This design was run with a modified .lib file in place of the original IHP SG13G2 PDK's. Gate delays, capacitances and power were changed (see the excerpt below), so these are not the results of the original IHP SG13G2. The PDK's .lef, .gds and wire RC files are unchanged.

## src/rtl/universal_register.sv

```systemverilog
`default_nettype none
// ============================================================================
// Module : universal_register
// Brief  : Parametrised register with load, inc/dec (wrap or saturate),
//          logical shifts/rotates with carry-out, zero/ones flags and sticky ovf.
// Rev    : 1.0
// ============================================================================
module universal_register #(
  parameter int unsigned      WIDTH     = 32,
  parameter logic [WIDTH-1:0] RESET_VAL = '0,
  parameter bit               SATURATE  = 1'b0
) (
  input  logic             clock,
  input  logic             reset_n,
  input  logic             clr,
  input  logic [2:0]       op,
  input  logic [WIDTH-1:0] D,
  input  logic             shift_in,
  input  logic             ovf_clr,
  output logic [WIDTH-1:0] Q,
  output logic             carry,
  output logic             zero,
  output logic             ones,
  output logic             ovf
);

  localparam logic [2:0] c_OP_HOLD = 3'b000;
  localparam logic [2:0] c_OP_LOAD = 3'b001;
  localparam logic [2:0] c_OP_INC  = 3'b010;
  localparam logic [2:0] c_OP_DEC  = 3'b011;
  localparam logic [2:0] c_OP_SHL  = 3'b100;
  localparam logic [2:0] c_OP_SHR  = 3'b101;
  localparam logic [2:0] c_OP_ROL  = 3'b110;
  localparam logic [2:0] c_OP_ROR  = 3'b111;

  localparam logic [WIDTH-1:0] c_ONES = '1;
  localparam logic [WIDTH-1:0] c_ZERO = '0;
  localparam logic [WIDTH-1:0] c_ONE  = {{(WIDTH-1){1'b0}}, 1'b1};

  logic [WIDTH-1:0] r_q;
  logic [WIDTH-1:0] w_q_next;
  logic             r_carry;
  logic             w_carry_next;
  logic             r_ovf;
  logic             w_event;
  logic             w_ovf_set;

  always_comb begin
    w_q_next     = r_q;
    w_carry_next = r_carry;
    w_event      = 1'b0;
    case (op)
      c_OP_HOLD: w_q_next = r_q;
      c_OP_LOAD: w_q_next = D;
      c_OP_INC: begin
        if (r_q == c_ONES) begin
          w_event  = 1'b1;
          w_q_next = SATURATE ? c_ONES : c_ZERO;
        end else begin
          w_q_next = r_q + c_ONE;
        end
      end
      c_OP_DEC: begin
        if (r_q == c_ZERO) begin
          w_event  = 1'b1;
          w_q_next = SATURATE ? c_ZERO : c_ONES;
        end else begin
          w_q_next = r_q - c_ONE;
        end
      end
      c_OP_SHL: begin
        w_q_next     = {r_q[WIDTH-2:0], shift_in};
        w_carry_next = r_q[WIDTH-1];
      end
      c_OP_SHR: begin
        w_q_next     = {shift_in, r_q[WIDTH-1:1]};
        w_carry_next = r_q[0];
      end
      c_OP_ROL: begin
        w_q_next     = {r_q[WIDTH-2:0], r_q[WIDTH-1]};
        w_carry_next = r_q[WIDTH-1];
      end
      c_OP_ROR: begin
        w_q_next     = {r_q[0], r_q[WIDTH-1:1]};
        w_carry_next = r_q[0];
      end
      default: begin
        w_q_next     = r_q;
        w_carry_next = r_carry;
      end
    endcase
  end

  // A cleared edge ignores the op, so it can never raise an overflow event.
  assign w_ovf_set = w_event & ~clr;

  always_ff @(posedge clock or negedge reset_n) begin
    if (!reset_n) begin
      r_q     <= RESET_VAL;
      r_carry <= 1'b0;
      r_ovf   <= 1'b0;
    end else begin
      if (clr) begin
        r_q     <= c_ZERO;
        r_carry <= 1'b0;
      end else begin
        r_q     <= w_q_next;
        r_carry <= w_carry_next;
      end
      if (w_ovf_set) begin
        r_ovf <= 1'b1;
      end else if (ovf_clr) begin
        r_ovf <= 1'b0;
      end
    end
  end

  assign Q     = r_q;
  assign carry = r_carry;
  assign ovf   = r_ovf;
  assign zero  = (r_q == c_ZERO);
  assign ones  = (r_q == c_ONES);

endmodule
`default_nettype wire

```

## config.mk

```make
export PLATFORM = ihp-sg13g2
export DESIGN_NAME = universal_register
export DESIGN_NICKNAME = d
export VERILOG_FILES = /design/src/rtl/universal_register.sv
export SDC_FILE = /design/constraint.sdc
export NUM_CORES = 1
export LEC_CHECK = 0
export ABC_AREA = 1
export CORE_ASPECT_RATIO = 0.6
export CORE_MARGIN = 30
export CORE_UTILIZATION = 55
export CTS_CLUSTER_DIAMETER = 120
export DETAILED_ROUTE_END_ITERATION = 10
export DONT_BUFFER_PORTS = 1
export GPL_ROUTABILITY_DRIVEN = 0
export LIB_FILES = /design/modified/sg13g2_stdcell_typ_1p20V_25C.lib
export PLACE_DENSITY = 0.72
export SYNTH_ARGS = -nofsm -noshare
export SYNTH_HDL_FRONTEND = slang
export SYNTH_SLANG_ARGS = --single-unit
```

## constraint.sdc

```tcl
create_clock -name clock -period 2.2 [get_ports clock]
set_input_delay 0.11 -clock clock [delete_from_list [all_inputs] [get_ports clock]]
set_output_delay 0.11 -clock clock [all_outputs]
set_load 0.01 [all_outputs]
```

## ihp-sg13g2_excerpts/config.mk

```make
# Some lines of ihp-sg13g2/config.mk
# The design's config.mk overrides what is set with ?=.
export DONT_USE_CELLS += \
sg13g2_lgcp_1 \
sg13g2_sighold \
sg13g2_slgcp_1 \
sg13g2_dfrbp_2
export IO_PLACER_V ?= Metal2
export IO_PLACER_H ?= Metal3
export MIN_ROUTING_LAYER    ?= Metal2
export MAX_ROUTING_LAYER    ?= Metal5
```

## ihp-sg13g2_excerpts/tech.lef

```lef
# Some lines of ihp-sg13g2/lef/sg13g2_tech.lef
LAYER Metal1
  TYPE ROUTING ;
  DIRECTION HORIZONTAL ;
  PITCH 0.42 ;
  WIDTH 0.16 ;
END Metal1
LAYER Metal2
  TYPE ROUTING ;
  DIRECTION VERTICAL ;
  PITCH 0.48 ;
  WIDTH 0.20 ;
END Metal2
LAYER Metal3
  TYPE ROUTING ;
  DIRECTION HORIZONTAL ;
  PITCH 0.42 ;
  WIDTH 0.20 ;
END Metal3
LAYER Metal4
  TYPE ROUTING ;
  DIRECTION VERTICAL ;
  PITCH 0.48 ;
  WIDTH 0.20 ;
END Metal4
LAYER Metal5
  TYPE ROUTING ;
  DIRECTION HORIZONTAL ;
  PITCH 0.42 ;
  WIDTH 0.20 ;
END Metal5
# Some lines of ihp-sg13g2/lef/sg13g2_stdcell.lef
SITE CoreSite
  CLASS CORE ;
  SIZE 0.48 BY 3.78 ;
END CoreSite
```

## ihp-sg13g2_excerpts/setRC.tcl

```tcl
# Some lines of ihp-sg13g2/setRC.tcl
# Resistance in kohm and capacitance in pF, per um of wire. Final timing uses extracted values instead.
set_layer_rc -layer Metal2 -resistance 2.53519E-03 -capacitance 1.69121E-04
set_layer_rc -layer Metal3 -resistance 1.54329E-03 -capacitance 1.82832E-04
set_layer_rc -layer Metal4 -resistance 6.31424E-04 -capacitance 1.66454E-04
set_layer_rc -layer Metal5 -resistance 6.84051E-04 -capacitance 8.57431E-05
set_wire_rc -signal -resistance 2.07259E-03 -capacitance 1.73072E-04
set_wire_rc -clock -resistance 2.48603E-03 -capacitance 1.44812E-04
```

## ihp-sg13g2_excerpts/modified/cells.lib

```liberty
/* modified .lib: these are not the original PDK's values */
/* Excerpt of the modified library that the flow read. It holds, for a selection of cell families,
   the type with the most total area after synthesis (run 1). It also covers part of the worst setup
   path after synthesis (run 1). Delay tables are given for some arcs of that path, cut to the rows
   and columns near its slews and loads. Of an arc's conditions, only those that set its delay on
   the path are kept. Further tables are examples, with their first few index points only.
   Everything else is left out. */
/* /design/modified/sg13g2_stdcell_typ_1p20V_25C.lib (modified) */
library (sg13g2_stdcell_typ_1p20V_25C) {
  delay_model : table_lookup;
  capacitive_load_unit (1,pf);
  leakage_power_unit : "1pW";
  time_unit : "1ns";
  voltage_unit : "1V";
  nom_voltage : 1.2;
  power_lut_template (POWER_7x7ds1) {
    variable_1 : input_transition_time;
    variable_2 : total_output_net_capacitance;
  }
  lu_table_template (TIMING_DELAY_7x7ds1) {
    variable_1 : input_net_transition;
    variable_2 : total_output_net_capacitance;
  }
  power_lut_template (passive_POWER_7x1ds1) {
    variable_1 : input_transition_time;
  }
  cell (sg13g2_a21oi_1) {
    area : 9.072;
    cell_leakage_power : 282.758;
    pin (Y) {
      direction : "output";
      function : "!((A1*A2)+B1)";
      max_capacitance : 0.3;
      timing () {
        related_pin : "A1";
        timing_sense : negative_unate;
        timing_type : combinational;
        cell_rise (TIMING_DELAY_7x7ds1) {
          index_1 ("0.0186, 0.0966");
          index_2 ("0.001, 0.0234, 0.039");
          values ( \
            "0.0262697, 0.100074, 0.150492", \
            "0.0406828, 0.118251, 0.168907" \
          );
        }
      }
    }
    pin (A1) {
      direction : "input";
      capacitance : 0.00346601;
      rise_capacitance : 0.00343381;
      fall_capacitance : 0.00349821;
    }
    pin (A2) {
      direction : "input";
      capacitance : 0.00350691;
      rise_capacitance : 0.00356019;
      fall_capacitance : 0.00345363;
    }
    pin (B1) {
      direction : "input";
      capacitance : 0.00331003;
      rise_capacitance : 0.00339112;
      fall_capacitance : 0.00322896;
    }
  }
  cell (sg13g2_buf_8) {
    area : 23.5872;
    cell_leakage_power : 852.009;
    pin (X) {
      direction : "output";
      function : "A";
      max_capacitance : 2.4;
      timing () {
        related_pin : "A";
        timing_sense : positive_unate;
        timing_type : combinational;
        cell_rise (TIMING_DELAY_7x7ds1) {
          index_1 ("0.0186, 0.0966");
          index_2 ("0.001, 0.1872, 0.312");
          values ( \
            "0.0407854, 0.093959, 0.125982", \
            "0.0683853, 0.122417, 0.154331" \
          );
        }
      }
    }
    pin (A) {
      direction : "input";
      capacitance : 0.00719526;
      rise_capacitance : 0.00731543;
      fall_capacitance : 0.00707508;
    }
  }
  cell (sg13g2_dfrbpq_1) {
    area : 48.9888;
    cell_leakage_power : 607.514;
    pin (Q) {
      direction : "output";
      function : "IQ";
      max_capacitance : 0.3;
      timing () {
        related_pin : "CLK";
        timing_sense : non_unate;
        timing_type : rising_edge;
        cell_rise (TIMING_DELAY_7x7ds1) {
          index_1 ("0.0186, 0.0966");
          index_2 ("0.001, 0.0234, 0.039");
          values ( \
            "0.140681, 0.1994, 0.238385", \
            "0.174495, 0.233732, 0.272821" \
          );
        }
      }
    }
    pin (CLK) {
      direction : "input";
      capacitance : 0.00310204;
      rise_capacitance : 0.00332567;
      fall_capacitance : 0.00284114;
      internal_power () {
        rise_power (passive_POWER_7x1ds1) {
          index_1 ("0.0186, 0.0966");
          values ( \
            "0.0106049, 0.0102341" \
          );
        }
      }
    }
    pin (D) {
      direction : "input";
      capacitance : 0.00158997;
      rise_capacitance : 0.00157867;
      fall_capacitance : 0.00160129;
    }
    pin (RESET_B) {
      direction : "input";
      capacitance : 0.00569706;
      rise_capacitance : 0.00570818;
      fall_capacitance : 0.00568779;
    }
    ff (IQ,IQN) {
      clear : "RESET_B'";
      clocked_on : "CLK";
      next_state : "D";
    }
  }
  cell (sg13g2_inv_1) {
    area : 5.4432;
    cell_leakage_power : 158.768;
    pin (Y) {
      direction : "output";
      function : "!(A)";
      max_capacitance : 0.3;
    }
    pin (A) {
      direction : "input";
      capacitance : 0.00326889;
      rise_capacitance : 0.00332789;
      fall_capacitance : 0.00320991;
    }
  }
  cell (sg13g2_inv_2) {
    area : 7.2576;
    pin (Y) {
      direction : "output";
      function : "!(A)";
      max_capacitance : 0.6;
      timing () {
        related_pin : "A";
        timing_sense : negative_unate;
        timing_type : combinational;
        cell_fall (TIMING_DELAY_7x7ds1) {
          index_1 ("0.0186, 0.0966, 0.174, 0.3294");
          index_2 ("0.001, 0.0468, 0.078");
          values ( \
            "0.0133232, 0.0551835, 0.0817401", \
            "0.0263479, 0.0902817, 0.119381", \
            "0.0330809, 0.116416, 0.150621", \
            "0.0415283, 0.155445, 0.19944" \
          );
        }
      }
    }
    pin (A) {
      direction : "input";
      capacitance : 0.00646936;
      rise_capacitance : 0.0065851;
      fall_capacitance : 0.00635362;
    }
  }
  cell (sg13g2_nand2_1) {
    area : 7.2576;
    cell_leakage_power : 122.681;
    pin (Y) {
      direction : "output";
      function : "!(A*B)";
      max_capacitance : 0.3;
      internal_power () {
        related_pin : "B";
        rise_power (POWER_7x7ds1) {
          index_1 ("0.0186, 0.0966, 0.174");
          index_2 ("0.001, 0.0234, 0.039");
          values ( \
            "0.00159206, 0.00171248, 0.00169234", \
            "0.00146756, 0.00160138, 0.00160562", \
            "0.00156251, 0.00155105, 0.00158133" \
          );
        }
      }
    }
    pin (A) {
      direction : "input";
      capacitance : 0.00251076;
      rise_capacitance : 0.00254705;
      fall_capacitance : 0.00247447;
    }
    pin (B) {
      direction : "input";
      capacitance : 0.00259096;
      rise_capacitance : 0.00269355;
      fall_capacitance : 0.00248837;
    }
  }
  cell (sg13g2_nand3_1) {
    area : 9.072;
    pin (Y) {
      direction : "output";
      function : "!(A*B*C)";
      max_capacitance : 0.3;
      timing () {
        related_pin : "A";
        timing_sense : negative_unate;
        timing_type : combinational;
        cell_fall (TIMING_DELAY_7x7ds1) {
          index_1 ("0.0186, 0.0966, 0.174, 0.3294");
          index_2 ("0.001, 0.0234");
          values ( \
            "0.035583, 0.145997", \
            "0.0562307, 0.175836", \
            "0.0693629, 0.204386", \
            "0.0875983, 0.252078" \
          );
        }
      }
    }
    pin (A) {
      direction : "input";
      capacitance : 0.0025054;
      rise_capacitance : 0.00253669;
      fall_capacitance : 0.00247411;
    }
    pin (B) {
      direction : "input";
      capacitance : 0.00261826;
      rise_capacitance : 0.00270997;
      fall_capacitance : 0.00252654;
    }
    pin (C) {
      direction : "input";
      capacitance : 0.00259188;
      rise_capacitance : 0.00269722;
      fall_capacitance : 0.00248654;
    }
  }
  cell (sg13g2_nor2_1) {
    area : 7.2576;
    cell_leakage_power : 135.165;
    pin (Y) {
      direction : "output";
      function : "!(A+B)";
      max_capacitance : 0.3;
    }
    pin (A) {
      direction : "input";
      capacitance : 0.00301027;
      rise_capacitance : 0.00298206;
      fall_capacitance : 0.00303849;
    }
    pin (B) {
      direction : "input";
      capacitance : 0.00288987;
      rise_capacitance : 0.00296284;
      fall_capacitance : 0.00281689;
    }
  }
  cell (sg13g2_nor4_2) {
    area : 21.7728;
    pin (Y) {
      direction : "output";
      function : "!(A+B+C+D)";
      max_capacitance : 0.6;
      timing () {
        related_pin : "D";
        timing_sense : negative_unate;
        timing_type : combinational;
        cell_rise (TIMING_DELAY_7x7ds1) {
          index_1 ("0.0186, 0.0966, 0.174");
          index_2 ("0.001, 0.0468, 0.078");
          values ( \
            "0.0361142, 0.19715, 0.304283", \
            "0.0501916, 0.212008, 0.319554", \
            "0.0605578, 0.227845, 0.335287" \
          );
        }
      }
    }
    pin (A) {
      direction : "input";
      capacitance : 0.00570129;
      rise_capacitance : 0.00563543;
      fall_capacitance : 0.00576715;
    }
    pin (B) {
      direction : "input";
      capacitance : 0.00565999;
      rise_capacitance : 0.00564281;
      fall_capacitance : 0.00567715;
    }
    pin (C) {
      direction : "input";
      capacitance : 0.00561534;
      rise_capacitance : 0.00564315;
      fall_capacitance : 0.00558753;
    }
    pin (D) {
      direction : "input";
      capacitance : 0.00547863;
      rise_capacitance : 0.00566149;
      fall_capacitance : 0.00529577;
    }
  }
  cell (sg13g2_o21ai_1) {
    area : 9.072;
    cell_leakage_power : 262.145;
    pin (Y) {
      direction : "output";
      function : "!((A1+A2)*B1)";
      max_capacitance : 0.3;
      timing () {
        related_pin : "B1";
        timing_sense : negative_unate;
        timing_type : combinational;
        when : "(!A1 * A2)";
        cell_rise (TIMING_DELAY_7x7ds1) {
          index_1 ("0.0186, 0.0966");
          index_2 ("0.001, 0.0234");
          values ( \
            "0.0144162, 0.0571247", \
            "0.0274956, 0.0809908" \
          );
        }
      }
      internal_power () {
        related_pin : "B1";
        rise_power (POWER_7x7ds1) {
          index_1 ("0.0186, 0.0966");
          index_2 ("0.001, 0.0234, 0.039");
          values ( \
            "0.00224398, 0.00292447, 0.00291437", \
            "0.00204077, 0.00261173, 0.00266336" \
          );
        }
      }
    }
    pin (A1) {
      direction : "input";
      capacitance : 0.003911;
      rise_capacitance : 0.00401845;
      fall_capacitance : 0.00380355;
    }
    pin (A2) {
      direction : "input";
      capacitance : 0.0038751;
      rise_capacitance : 0.00409195;
      fall_capacitance : 0.00365825;
    }
    pin (B1) {
      direction : "input";
      capacitance : 0.00372317;
      rise_capacitance : 0.00382756;
      fall_capacitance : 0.00361878;
    }
  }
  cell (sg13g2_xnor2_1) {
    area : 14.5152;
    cell_leakage_power : 282.412;
    pin (Y) {
      direction : "output";
      function : "!(A^B)";
      max_capacitance : 0.3;
      timing () {
        related_pin : "A";
        timing_sense : non_unate;
        timing_type : combinational;
        cell_rise (TIMING_DELAY_7x7ds1) {
          index_1 ("0.0186, 0.0966, 0.174");
          index_2 ("0.001, 0.0234");
          values ( \
            "0.0467806, 0.160317", \
            "0.0704665, 0.187981", \
            "0.0851806, 0.211876" \
          );
        }
      }
    }
    pin (A) {
      direction : "input";
      capacitance : 0.00579044;
      rise_capacitance : 0.00582463;
      fall_capacitance : 0.00575626;
    }
    pin (B) {
      direction : "input";
      capacitance : 0.00524096;
      rise_capacitance : 0.0052629;
      fall_capacitance : 0.00521902;
    }
  }
}
```

Results with the modified .lib:
### The excerpt's cells in the synthesized netlist (run 1)

Instances and area
* dfrbpq_1: number 34, area 1665.6 µm²
* o21ai_1: number 71, area 644.1 µm²
* nand2_1: number 88, area 638.7 µm²
* nor2_1: number 70, area 508.0 µm²
* buf_8: number 18, area 424.6 µm²
* inv_1: number 58, area 315.7 µm²
* a21oi_1: number 31, area 281.2 µm²
* nor4_2: number 11, area 239.5 µm²
* nand3_1: number 14, area 127.0 µm²
* inv_2: number 6, area 43.5 µm²
* xnor2_1: number 2, area 29.0 µm²
* types not in the excerpt (10): number 124, area 1280.0 µm²
* total: number 527, area 6197.0 µm²

### Cell delays on the worst setup path before layout (run 1)

Ideal clock, no wire load.

* path kind: register to register
* clock arrival at the launching flip-flop: 0.0000 ns

Arc by arc
* dfrbpq_1: arc CLK to Q, edge in and out rise to rise, input transition 0.0000 ns, fanout 2, load 0.0173 pF, arc delay 0.1753 ns
* buf_8: arc A to X, edge in and out rise to rise, input transition 0.0718 ns, fanout 6, load 0.0196 pF, arc delay 0.0650 ns
* inv_1: arc A to Y, edge in and out rise to fall, input transition 0.0188 ns, fanout 3, load 0.0112 pF, arc delay 0.0336 ns
* nor4_2: arc B to Y, edge in and out fall to rise, input transition 0.0306 ns, fanout 4, load 0.0132 pF, arc delay 0.1064 ns
* nand3_1: arc A to Y, edge in and out rise to fall, input transition 0.0999 ns, fanout 4, load 0.0141 pF, arc delay 0.1272 ns
* nor4_2: arc D to Y, edge in and out fall to rise, input transition 0.1180 ns, fanout 4, load 0.0122 pF, arc delay 0.0928 ns
* nand3_1: arc A to Y, edge in and out rise to fall, input transition 0.0992 ns, fanout 4, load 0.0141 pF, arc delay 0.1270 ns
* nor4_2: arc D to Y, edge in and out fall to rise, input transition 0.1179 ns, fanout 4, load 0.0132 pF, arc delay 0.0965 ns
* nand3_1: arc A to Y, edge in and out rise to fall, input transition 0.1039 ns, fanout 4, load 0.0141 pF, arc delay 0.1284 ns
* nor4_2: arc D to Y, edge in and out fall to rise, input transition 0.1185 ns, fanout 4, load 0.0110 pF, arc delay 0.0889 ns
* nand3_1: arc A to Y, edge in and out rise to fall, input transition 0.0940 ns, fanout 4, load 0.0141 pF, arc delay 0.1255 ns
* nor4_2: arc D to Y, edge in and out fall to rise, input transition 0.1175 ns, fanout 4, load 0.0110 pF, arc delay 0.0888 ns
* nand3_1: arc A to Y, edge in and out rise to fall, input transition 0.0940 ns, fanout 1, load 0.0030 pF, arc delay 0.0661 ns
* buf_4: arc A to X, edge in and out fall to fall, input transition 0.0506 ns, fanout 5, load 0.0166 pF, arc delay 0.0647 ns
* nor4_2: arc D to Y, edge in and out fall to rise, input transition 0.0210 ns, fanout 3, load 0.0130 pF, arc delay 0.0788 ns
* inv_2: arc A to Y, edge in and out rise to fall, input transition 0.0995 ns, fanout 3, load 0.0081 pF, arc delay 0.0366 ns
* nor3_1: arc C to Y, edge in and out fall to rise, input transition 0.0249 ns, fanout 1, load 0.0041 pF, arc delay 0.0492 ns
* o21ai_1: arc A2 to Y, edge in and out rise to fall, input transition 0.0531 ns, fanout 1, load 0.0036 pF, arc delay 0.0337 ns
* o21ai_1: arc B1 to Y, edge in and out fall to rise, input transition 0.0237 ns, fanout 1, load 0.0016 pF, arc delay 0.0164 ns

* arrival time: 1.6009 ns
* data required time: 2.0932 ns
* path slack: 0.4924 ns

Results with the modified .lib:
==> results of run 1 <==
-- cells in the final DEF (no fill, tap or decap), drive strengths merged --
cell,Yosys,final
nand2,89,89
a21o,2,2
a22oi,25,25
nand3,14,14
o21ai,71,71
a221oi,8,8
nor4,15,15
buf,51,60
xnor2,2,2
nor2b,1,1
dfrbpq,34,34
nand4,1,1
nor2,70,70
nor3,49,49
a21oi,31,31
dlygate4sd3,0,1
inv,64,70
-- routing by layer --
metal / vias to the layer above / GRT usage (%) / wire length (µm)
Metal5: - / 0 / 22
Metal3: 165 / 13.0 / 7720
Metal1: 1820 / - / -
Metal2: 1734 / 16.8 / 7250
Metal4: 4 / 0.0645 / 851
-- cell families after synthesis --
group / synth area share [%]
AND/OR/NAND/NOR: 32.8
buffers and inverters: 18.3
flip-flops: 26.9
AO/OA/AOI/OAI: 21.6
XOR/XNOR: 0.468
-- power by group --
group	switching (mW)	internal, mW	total [mW]
Sequential	0.0520	0.859	0.911
Clock	0.181	0.132	0.313
Combinational	0.246	0.109	0.354
-- cell usage after synthesis --
| cell type | n |
|---|---|
| a21o_1 | 2 |
| a21oi_1 | 31 |
| a221oi_1 | 8 |
| a22oi_1 | 25 |
| buf_1 | 18 |
| buf_4 | 15 |
| buf_8 | 18 |
| dfrbpq_1 | 34 |
| inv_1 | 58 |
| inv_2 | 6 |
| nand2_1 | 88 |
| nand2_2 | 1 |
| nand3_1 | 14 |
| nand4_1 | 1 |
| nor2_1 | 70 |
| nor2b_1 | 1 |
| nor3_1 | 49 |
| nor4_1 | 4 |
| nor4_2 | 11 |
| o21ai_1 | 71 |
| xnor2_1 | 2 |
-- path summary, 6_finish.rpt --
path / slack, ns / from / to / depth (start not counted)
min in group clock: 0.05 / D[14] / Q[14]$_DFFE_PN0P_ / 2
min reg2reg: 0.27 / ovf$_DFFE_PN0P_ / ovf$_DFFE_PN0P_ / 2
max reg2reg: 0.19 / Q[0]$_DFFE_PN0P_ / Q[31]$_DFFE_PN0P_ / 20
max in group asynchronous: 2.13 / reset_n / Q[11]$_DFFE_PN0P_ / 0
max: 0.19 / Q[0]$_DFFE_PN0P_ / Q[31]$_DFFE_PN0P_ / 20
min: 0.04 / reset_n / Q[28]$_DFFE_PN0P_ / 0
-- metrics by stage --
stage / total power, mW / instances / setup slack [ns]
after floorplan: 1.20 / 527 / 0.492
after global placement: 1.24 / 513 / 0.153
after detailed placement: 1.25 / 513 / 0.0952
after CTS: 1.57 / 531 / -0.00266
after global routing: 1.66 / 543 / -0.00438
final: 1.58 / 543 / 0.185
-- registers in the layout, indices dropped and copies added, names as in the netlist --
signal	count
carry	1
Q	32
ovf	1
-- area by class of cell --
class                      count  area [µm²]  share of cell area (%)
inverter                      64         359                    5.99
multi-input combinational    378        3410                    56.9
clock inverter                 6        32.7                   0.544
sequential                    34        1670                    27.8
timing repair buffer          52         394                    6.56
clock buffer                   9         131                    2.18
-- what timing repair did --
item,in CTS,in global routing
hold buffers,1,0
endpoints found under the hold margin,1,0
setup buffers,2,12
setup endpoints to repair,2,8
pin swaps,2,5
cloned,0,0
resized for setup,0,4
==> key figures, run 1 <==
Place
  – Cell Area, Placed: 0.00569 mm²
  – Port bufs: 0
  – Post-DP HPWL: 12500 µm

GRT
  – Initial antenna violation count: 0
  – Vias in the first global route: 3561
  – Largest net degree at the start of global routing: 35
  – First-pass GRT wire length: 23500 µm
  – Overall routing resource usage: 7.37%
  – Total grt overflow: 0

Route
  – Wire length per cell: 29.2 µm
  – Drt total wl: 15800 µm
  – DR pass1 iterations: 4
  – First DRT Iteration DRCs: 235
  – Antenna-violating nets left: 0
  – Vias: 3723
  – Drt via density: 6.86
  – # DRC: 0

Die
  – Die area: 0.0280 mm²
  – Initial core utilization: 57.1%
  – Tap Cells: 0
  – Std cell rows: 21
  – Core area: 0.0109 mm²
  – Ports: 76
  – Chip width: 197 µm
  – Die height: 142 µm

Synth
  – Mean Syn Cell Area: 11.8 µm²
  – Syn_nets: 567
  – Synth warn: 1
  – Cell taking the most area after synthesis: dfrbpq_1
  – Sequential element share of the synthesized area: 26.9%
  – Synth Register Bits: 34
  – Count of cell types in the netlist: 21
  – Post-synth top area share: 26.9%
  – Synth Instances: 527
  – Top post-synthesis cells by area: dfrbpq_1, o21ai_1, nand2_1
  – Synthesized cell area: 0.00620 mm²

Clocking
  – CTS clock-pin slew for the worst setup and hold paths: 0.03 ns
  – Deepest clock path buffer count: 2
  – CTS Buf Count: 9
  – TritonCTS sink count: 34
  – H-tree Lvls: 3
  – CTS tree: built
  – Later-pin clock latency in the skew report: 0.16 ns
  – Root Buffer: buf_4

Setup path
  – Max FO, Critical Path: 6
  – WP buf/inv: 2
  – Top delay family on crit path: simple AND/OR/NAND/NOR gates
  – Crit. End Element: flip-flop
  – Crit-path slowest cell: dfrbpq_1
  – CP required: 2.26 ns
  – Worst-path cell chain: buf_1 -> nor2_1 -> nand3_1 -> nor4_2 -> nand3_1 -> buf_2 -> nor4_2 -> nand2_1 -> nor4_2 -> nand2_1 -> nor4_2 -> nand2_1 -> nor4_1 -> nand2_1 -> nor4_1 -> a21oi_1 -> nor2b_1 -> o21ai_1 -> a21oi_1 -> o21ai_1
  – Critical path arrival: 2.07 ns
  – Setup CP Type: reg2reg
  – Slowest stage delay, CP: 0.17 ns
  – Startpoint class of the critical path: flip-flop

STA
  – Worst-Margin Slew: 0.294 ns
  – Final setup violation count: 0
  – WHS: 0.0400 ns
  – Max-fanout violation count: 0
  – Clock skew: 0.00829 ns
  – Setup_tns: 0 ns
  – Tmin final: 2.01 ns
  – Max Freq: 496 MHz
  – Period utilisation layout: 91.6%
  – Pins Over Slew Limit: 0
  – Fin. Hold Viols: 0
  – Max-slew headroom: 88.3%

Pwr
  – Power density over the cells: 263 mW/mm²
  – Pleak: 446 nW
  – Max VDD drop: 2980 µV

Layout
  – Diode count: 0
  – Final Net Count: 579
  – Final core occ: 55.3%
  – Share of cells above drive strength 1: 6.45%
  – Fillcell total: 660
  – Fin area: 0.00600 mm²
  – P&R area growth vs syn: -3.19%

Run
  – Max Cap Viol: 0

Outcome
  – Status: complete, no violations

Min path
  – Type of the most critical hold path: in2async
No activity file was read; power rests on OpenSTA's default activity.
==> run 2: changes to the inputs <==
--- a/config.mk
+++ b/config.mk
@@ -14,7 +14,7 @@
 export DONT_BUFFER_PORTS = 1
 export GPL_ROUTABILITY_DRIVEN = 0
 export LIB_FILES = /design/modified/sg13g2_stdcell_typ_1p20V_25C.lib
-export PLACE_DENSITY = 0.72
+export PLACE_DENSITY = 0.83
 export SYNTH_ARGS = -nofsm -noshare
 export SYNTH_HDL_FRONTEND = slang
 export SYNTH_SLANG_ARGS = --single-unit
==> constraint.sdc (replaced) <==
create_clock -name clock -period 2.2 [get_ports clock]
set_input_delay 0.11 -clock clock [delete_from_list [all_inputs] [get_ports clock]]
set_output_delay 0.11 -clock clock [all_outputs]
set_load 0.005 [all_outputs]
Results with the modified .lib:
==> run 2 against run 1 <==
  * Sequential power barely moved
  * Die area did not move
  * Final area fell by 0.48%
  * Critical path type is now reg2out
  * Fmax fell by 0.93%
  * Final cell count fell by 0.37%
  * Critical path depth fell by 4
  * Largest cell class unchanged
  * Sequential share of layout area rose by 0.20 points
  * Clock power barely moved
  * Power fell by 1.0%
  * Utilization fell by 0.27 points
==> key figures, run 2 (synthesized netlist as in run 1, its figures left out) <==
Pwr
  – Sw Pwr: 0.468 mW (-2.2%)
  – Sw frac: 30.0% (-0.34 points)
  – Power density over the cells: 261 mW/mm² (-0.57%)
  – Clock network fraction of design power: 20.0% (+0.2 points)
  – Tot Pwr: 1.56 mW (-1.0%)
  – Internal power: 1.09 mW (-0.56%)
  – Combinational fraction of design power: 21.8% (-0.7 points)
  – Max VDD drop: 4440 µV (+49%)
  – Pleak: 453 nW (+1.5%)
  – Flop pwr share: 58.3% (+0.6 points)

Route
  – Vias: 3703 (-0.54%)
  – DR pass1 iterations: 4 (unchanged)
  – Antenna-violating nets left: 0 (unchanged)
  – Drt total wl: 15900 µm (+0.56%)
  – Wire length per cell: 29.4 µm (+0.93%)
  – First DRT Iteration DRCs: 298 (+27%)
  – Drt via density: 6.84 (-0.17%)
  – # DRC: 0 (unchanged)

Setup path
  – Setup CP Type: reg2out
  – CP required: 2.09 ns (-0.17 ns)
  – Max FO, Critical Path: 7 (+1)
  – Critical path arrival: 1.92 ns (-0.15 ns)
  – Startpoint class of the critical path: flip-flop
  – Crit. End Element: output pin

STA
  – Final setup violation count: 0 (unchanged)
  – Pins Over Slew Limit: 0 (unchanged)
  – Worst-Margin Slew: 0.292 ns (-0.00212 ns)
  – Tmin final: 2.03 ns (+0.0189 ns)
  – Clock skew: 0.00520 ns (-0.00309 ns)
  – Max-fanout violation count: 0 (unchanged)
  – Max Freq: 492 MHz (-0.93%)
  – Fin. Hold Viols: 0 (unchanged)
  – Period utilisation layout: 92.4% (+0.86 points)
  – Max-slew headroom: 88.4% (about the same)

GRT
  – Largest net degree at the start of global routing: 35 (unchanged)
  – Total grt overflow: 0 (unchanged)
  – Initial antenna violation count: 0 (unchanged)
  – Overall routing resource usage: 7.51% (+0.14 points)
  – First-pass GRT wire length: 24000 µm (+2.3%)
  – Vias in the first global route: 3641 (+2.2%)

Clocking
  – CTS tree: built
  – CTS Buf Count: 9 (unchanged)
  – TritonCTS sink count: 34 (unchanged)
  – CTS clock-pin slew for the worst setup and hold paths: 0.03 ns (about the same)
  – Later-pin clock latency in the skew report: 0.16 ns (about the same)
  – H-tree Lvls: 3 (unchanged)
  – Deepest clock path buffer count: 2 (unchanged)
  – Root Buffer: buf_4

Die
  – Tap Cells: 0 (unchanged)
  – Die height: 142 µm (unchanged)
  – Ports: 76 (unchanged)
  – Chip width: 197 µm (unchanged)
  – Std cell rows: 21 (unchanged)
  – Initial core utilization: 57.1% (unchanged)
  – Core area: 0.0109 mm² (unchanged)
  – Die area: 0.0280 mm² (unchanged)

Layout
  – Multi-input logic area: 0.00340 mm² (-0.42%)
  – Fin area: 0.00597 mm² (-0.48%)
  – Fillcell total: 642 (-2.7%)
  – Final Non-Filler Cells: 541 (-0.37%)
  – Final Net Count: 577 (-0.35%)
  – Final core occ: 55.0% (-0.27 points)
  – Max reg flops: 32 (unchanged)
  – Share of cells above drive strength 1: 6.10% (-0.35 points)
  – Most frequent cells in the layout: nand2_1, o21ai_1, nor2_1
  – Diode count: 0 (unchanged)
  – Register Area: 0.00167 mm² (+0.22%)
  – Most common cell after layout, fill and taps aside: nand2_1
  – P&R area growth vs syn: -3.66%

Run
  – Max Cap Viol: 0 (unchanged)

Min path
  – Type of the most critical hold path: in2async

Outcome
  – Status: complete, no violations

Place
  – Placed Cells: 514 (+0.19%)
  – Post-DP HPWL: 12500 µm (+0.28%)
  – Cell Area, Placed: 0.00570 mm² (+0.13%)
  – Port bufs: 0 (unchanged)
[run 2: cell types whose count changed in the layout (fill, tap and decap cells not counted)]
cell      delta
buf_2        -2
dfrbpq_1     -2
dfrbpq_2     +2
nand2_1      +1
nand2_2      -1
nor4_1       +1
nor4_2       -1
[run 2: metrics by stage]
stage          TNS [ns]  worst slack, ns  hold slack (ns)
2_1_floorplan         0            0.512            0.166
3_3_place_gp          0            0.272            0.168
3_5_place_dp          0            0.108            0.173
4_1_cts               0           0.0326           0.0392
5_1_grt        -0.00741         -0.00741           0.0319
6_report              0            0.167           0.0406
[run 2: per-layer routing]
| layer | wire length, µm | vias to the layer above | global-route usage (%) |
|---|---|---|---|
| Metal5 | 46 | - | 0 |
| Metal2 | 7070 | 1726 | 16.6 |
| Metal1 | - | 1820 | - |
| Metal3 | 7970 | 149 | 13.6 |
| Metal4 | 847 | 8 | 0.242 |
[run 2: what timing repair did]
| action | 4_1_cts | 5_1_grt |
|---|---|---|
| resized for setup | 0 | 4 |
| endpoints found under the hold margin | 1 | 0 |
| pin swaps | 1 | 4 |
| setup endpoints to repair | 1 | 5 |
| hold buffers | 1 | 0 |
| setup buffers | 2 | 9 |
[run 2: layout make-up]
type	instances	share of cell area (%)
Sequential cell	34	28.0
Clock buffer	9	2.19
Inverter	64	6.02
Clock inverter	6	0.547
Timing Repair Buffer	50	6.29
Multi-Input combinational cell	378	56.9
[run 2: worst paths after layout]
check / from / endpoint / slack, ns / cells after the start
max: Q[0]$_DFFE_PN0P_ / ones / 0.17 / 16
min: reset_n / Q[28]$_DFFE_PN0P_ / 0.04 / 0
max reg2reg: Q[0]$_DFFE_PN0P_ / Q[31]$_DFFE_PN0P_ / 0.23 / 18
min reg2reg: ovf$_DFFE_PN0P_ / ovf$_DFFE_PN0P_ / 0.27 / 2
max in group asynchronous: reset_n / Q[16]$_DFFE_PN0P_ / 2.12 / 0
min in group clock: op[2] / carry$_DFFE_PN0P_ / 0.05 / 2
[run 2: power groups by stage]
stage / clock, mW / combinational (mW) / sequential [mW]
2_1_floorplan: 0 / 0.310 / 0.883
3_3_place_gp: 0 / 0.312 / 0.916
3_5_place_dp: 0 / 0.323 / 0.918
4_1_cts: 0.322 / 0.326 / 0.910
5_1_grt: 0.347 / 0.376 / 0.917
6_report: 0.312 / 0.340 / 0.910
[run 2: worst max-delay path, cell delays in order (launching register included)]
cell and delay, ns:
dfrbpq_2 0.22, nand2_2 0.08, nor4_2 0.11, nand3_1 0.09, buf_2 0.07, nor4_2 0.10
nand3_1 0.14, nor4_2 0.12, nand3_1 0.12, nor4_2 0.10, nand3_1 0.11, nor4_2 0.11
nand3_1 0.09, buf_2 0.08, nor4_2 0.10, inv_2 0.05, nor2_1 0.06
==> run 3: changes to the inputs <==
--- a/config.mk
+++ b/config.mk
@@ -15,6 +15,7 @@
 export GPL_ROUTABILITY_DRIVEN = 0
 export LIB_FILES = /design/modified/sg13g2_stdcell_typ_1p20V_25C.lib
 export PLACE_DENSITY = 0.83
+export SETUP_SLACK_MARGIN = 0.02
 export SYNTH_ARGS = -nofsm -noshare
 export SYNTH_HDL_FRONTEND = slang
 export SYNTH_SLANG_ARGS = --single-unit
==> constraint.sdc (replaced) <==
create_clock -name clock -period 2.2 [get_ports clock]
set_input_delay 0 -clock clock [delete_from_list [all_inputs] [get_ports clock]]
set_output_delay 0 -clock clock [all_outputs]
set_load 0.005 [all_outputs]
Results with the modified .lib:
==> run 3 against run 2 <==
  * Final area is 8.0% higher
  * Wire length increased by 5.1%
  * Largest cell class unchanged
  * Sequential cell count unchanged
  * Combinational power up 12%
==> key figures, run 3 (synthesized netlist as in run 1, its figures left out) <==
Layout
  – Diode count: 0 (unchanged)
  – Share of cells above drive strength 1: 5.09% (-1.0 points)
  – Final Net Count: 606 (+5.0%)
  – Most common cell after layout, fill and taps aside: nand2_1
  – Most frequent cells in the layout: nand2_1, o21ai_1, nor2_1
  – Max reg flops: 32 (unchanged)
  – P&R area growth vs syn: 4.01%

STA
  – Tmin final: 2.04 ns (+0.0107 ns)
  – Max Freq: 489 MHz (-0.52%)
  – Setup slack after layout: 0.156 ns (-0.0107 ns)
  – Max-slew headroom: 87.1% (-1.2 points)
  – Pins Over Slew Limit: 0 (unchanged)
  – Max-fanout violation count: 0 (unchanged)
  – Fin. Hold Viols: 0 (unchanged)
  – Period utilisation layout: 92.9% (+0.48 points)
  – WHS: 0.0121 ns (-0.0284 ns)
  – Worst-Margin Slew: 0.323 ns (+0.0312 ns)
  – Final setup violation count: 0 (unchanged)
  – Clock skew: 0.00690 ns (+0.00170 ns)

Die
  – Core area: 0.0109 mm² (unchanged)
  – Die area: 0.0280 mm² (unchanged)
  – Die height: 142 µm (unchanged)
  – Std cell rows: 21 (unchanged)
  – Tap Cells: 0 (unchanged)
  – Ports: 76 (unchanged)
  – Chip width: 197 µm (unchanged)
  – Initial core utilization: 57.1% (unchanged)

Clocking
  – Later-pin clock latency in the skew report: 0.16 ns (about the same)
  – Deepest clock path buffer count: 2 (unchanged)
  – Root Buffer: buf_4
  – CTS tree: built
  – CTS clock-pin slew for the worst setup and hold paths: 0.03 ns (about the same)
  – H-tree Lvls: 3 (unchanged)
  – CTS Buf Count: 9 (unchanged)
  – TritonCTS sink count: 34 (unchanged)

Min path
  – Type of the most critical hold path: in2reg
  – Worst hold path depth: 4
  – Hold EP: Q[2]$_DFFE_PN0P_
  – Hold_sp: D[2]

Setup path
  – Slowest stage delay, CP: 0.25 ns (+0.03 ns)
  – Reg2reg end: Q[30]$_DFFE_PN0P_
  – CP required: 2.26 ns (+0.17 ns)
  – Worst R2R Setup Slack: 0.16 ns (-0.07 ns)
  – Crit. End Element: flip-flop
  – Setup CP Type: reg2reg
  – Crit-path slowest cell: dfrbpq_1
  – Register-to-Register Path Depth: 18 (unchanged)
  – Critical path arrival: 2.10 ns (+0.18 ns)
  – Max FO, Critical Path: 7 (unchanged)
  – R2r startpoint: Q[0]$_DFFE_PN0P_
  – Startpoint class of the critical path: flip-flop
  – Crit path launch: Q[0]$_DFFE_PN0P_
  – Worst-path cell chain: nand2_2 -> nor4_2 -> nand3_1 -> buf_2 -> nor4_2 -> nand3_1 -> nor4_2 -> nand3_1 -> nor4_2 -> nand3_1 -> nor4_2 -> nand3_1 -> buf_1 -> nor3_1 -> nor2_1 -> nor3_1 -> nor3_1 -> o21ai_1

Pwr
  – Pleak: 422 nW (-6.7%)
  – Power density over the cells: 250 mW/mm² (-4.4%)
  – Max VDD drop: 4120 µV (-7.1%)

Route
  – First DRT Iteration DRCs: 260 (-13%)
  – Vias: 3891 (+5.1%)
  – Antenna-violating nets left: 0 (unchanged)
  – Wire length per cell: 29.4 µm (-0.21%)
  – Drt via density: 6.83 (-0.27%)
  – DR pass1 iterations: 4 (unchanged)
  – Drt total wl: 16800 µm (+5.1%)
  – # DRC: 0 (unchanged)

GRT
  – First-pass GRT wire length: 24600 µm (+2.5%)
  – Overall routing resource usage: 7.65% (+0.14 points)
  – Largest net degree at the start of global routing: 35 (unchanged)
  – Vias in the first global route: 3715 (+2.0%)
  – Initial antenna violation count: 0 (unchanged)
  – Total grt overflow: 0 (unchanged)

Outcome
  – Status: complete, no violations

Place
  – Post-DP HPWL: 12800 µm (+2.3%)
  – Port bufs: 0 (unchanged)
  – Setup WS pre-CTS: 0.136 ns (+0.0281 ns)

Run
  – Max Cap Viol: 0 (unchanged)
run 3: cell count changes in the layout (fill, tap and decap cells not counted), sizes merged:
cell,previous run,this run
dlygate4sd3,1,30
run 3: how the worst max path moves through the flow:
stage | endpoint | slack [ns] | cells past startpoint
final | Q[30]$_DFFE_PN0P_ | 0.16 | 18
after global routing | Q[30]$_DFFE_PN0P_ | -0.006 | 18
after CTS | ones | 0.11 | 14
after detailed placement | Q[31]$_DFFE_PN0P_ | 0.14 | 16
after global placement | Q[31]$_DFFE_PN0P_ | 0.26 | 16
after floorplan | ovf$_DFFE_PN0P_ | 0.51 | 18
run 3: layer usage:
layer	up-vias	routed length (µm)	global-route usage (%)	part of all wire [%]
Metal1	1868	-	-	-
Metal5	-	43	0	0.26
Metal3	231	8080	13.6	48
Metal4	6	1120	0.0322	6.7
Metal2	1786	7510	17.4	45
run 3: metrics by stage:
| stage | cells | setup TNS, ns | total power, mW | utilization [%] | area, µm² |
|---|---|---|---|---|---|
| after global placement | 514 | 0 | 1.23 | 52.5 | 5700 |
| after detailed placement | 514 | 0 | 1.24 | 52.5 | 5700 |
| after global routing | 570 | -0.00614 | 1.68 | 59.4 | 6450 |
| after CTS | 559 | 0 | 1.60 | 58.5 | 6350 |
| after floorplan | 527 | 0 | 1.19 | - | 6200 |
| final | 570 | 0 | 1.61 | 59.4 | 6450 |
run 3: cell type report:
class                           count  area, µm²
Timing Repair Buffer               79        847
Multi-Input combinational cell    378       3410
Inverter                           64        359
Clock inverter                      6       32.7
Sequential cell                    34       1670
Fill cell                         618       4410
Clock buffer                        9        131
run 3: repair_timing:
action / 4_1_cts / 5_1_grt
hold buffers: 30 / 0
endpoints found under the hold margin: 60 / 0
gates resized for setup: 0 / 1
endpoints found under the setup margin: 0 / 8
setup buffers: 0 / 6
run 3: critical path: cells and delay by family, from the launching register on:
kind | cells | cell delay (ns)
simple gates | 15 | 1.48
compound gates | 1 | 0.04
flops | 1 | 0.25
buf+inv | 2 | 0.15
run 3: where the power goes:
part,switching (mW),internal (mW),total (mW)
combinational,0.256,0.125,0.382
clock,0.188,0.132,0.320
sequential,0.0526,0.857,0.910
total,0.497,1.11,1.61
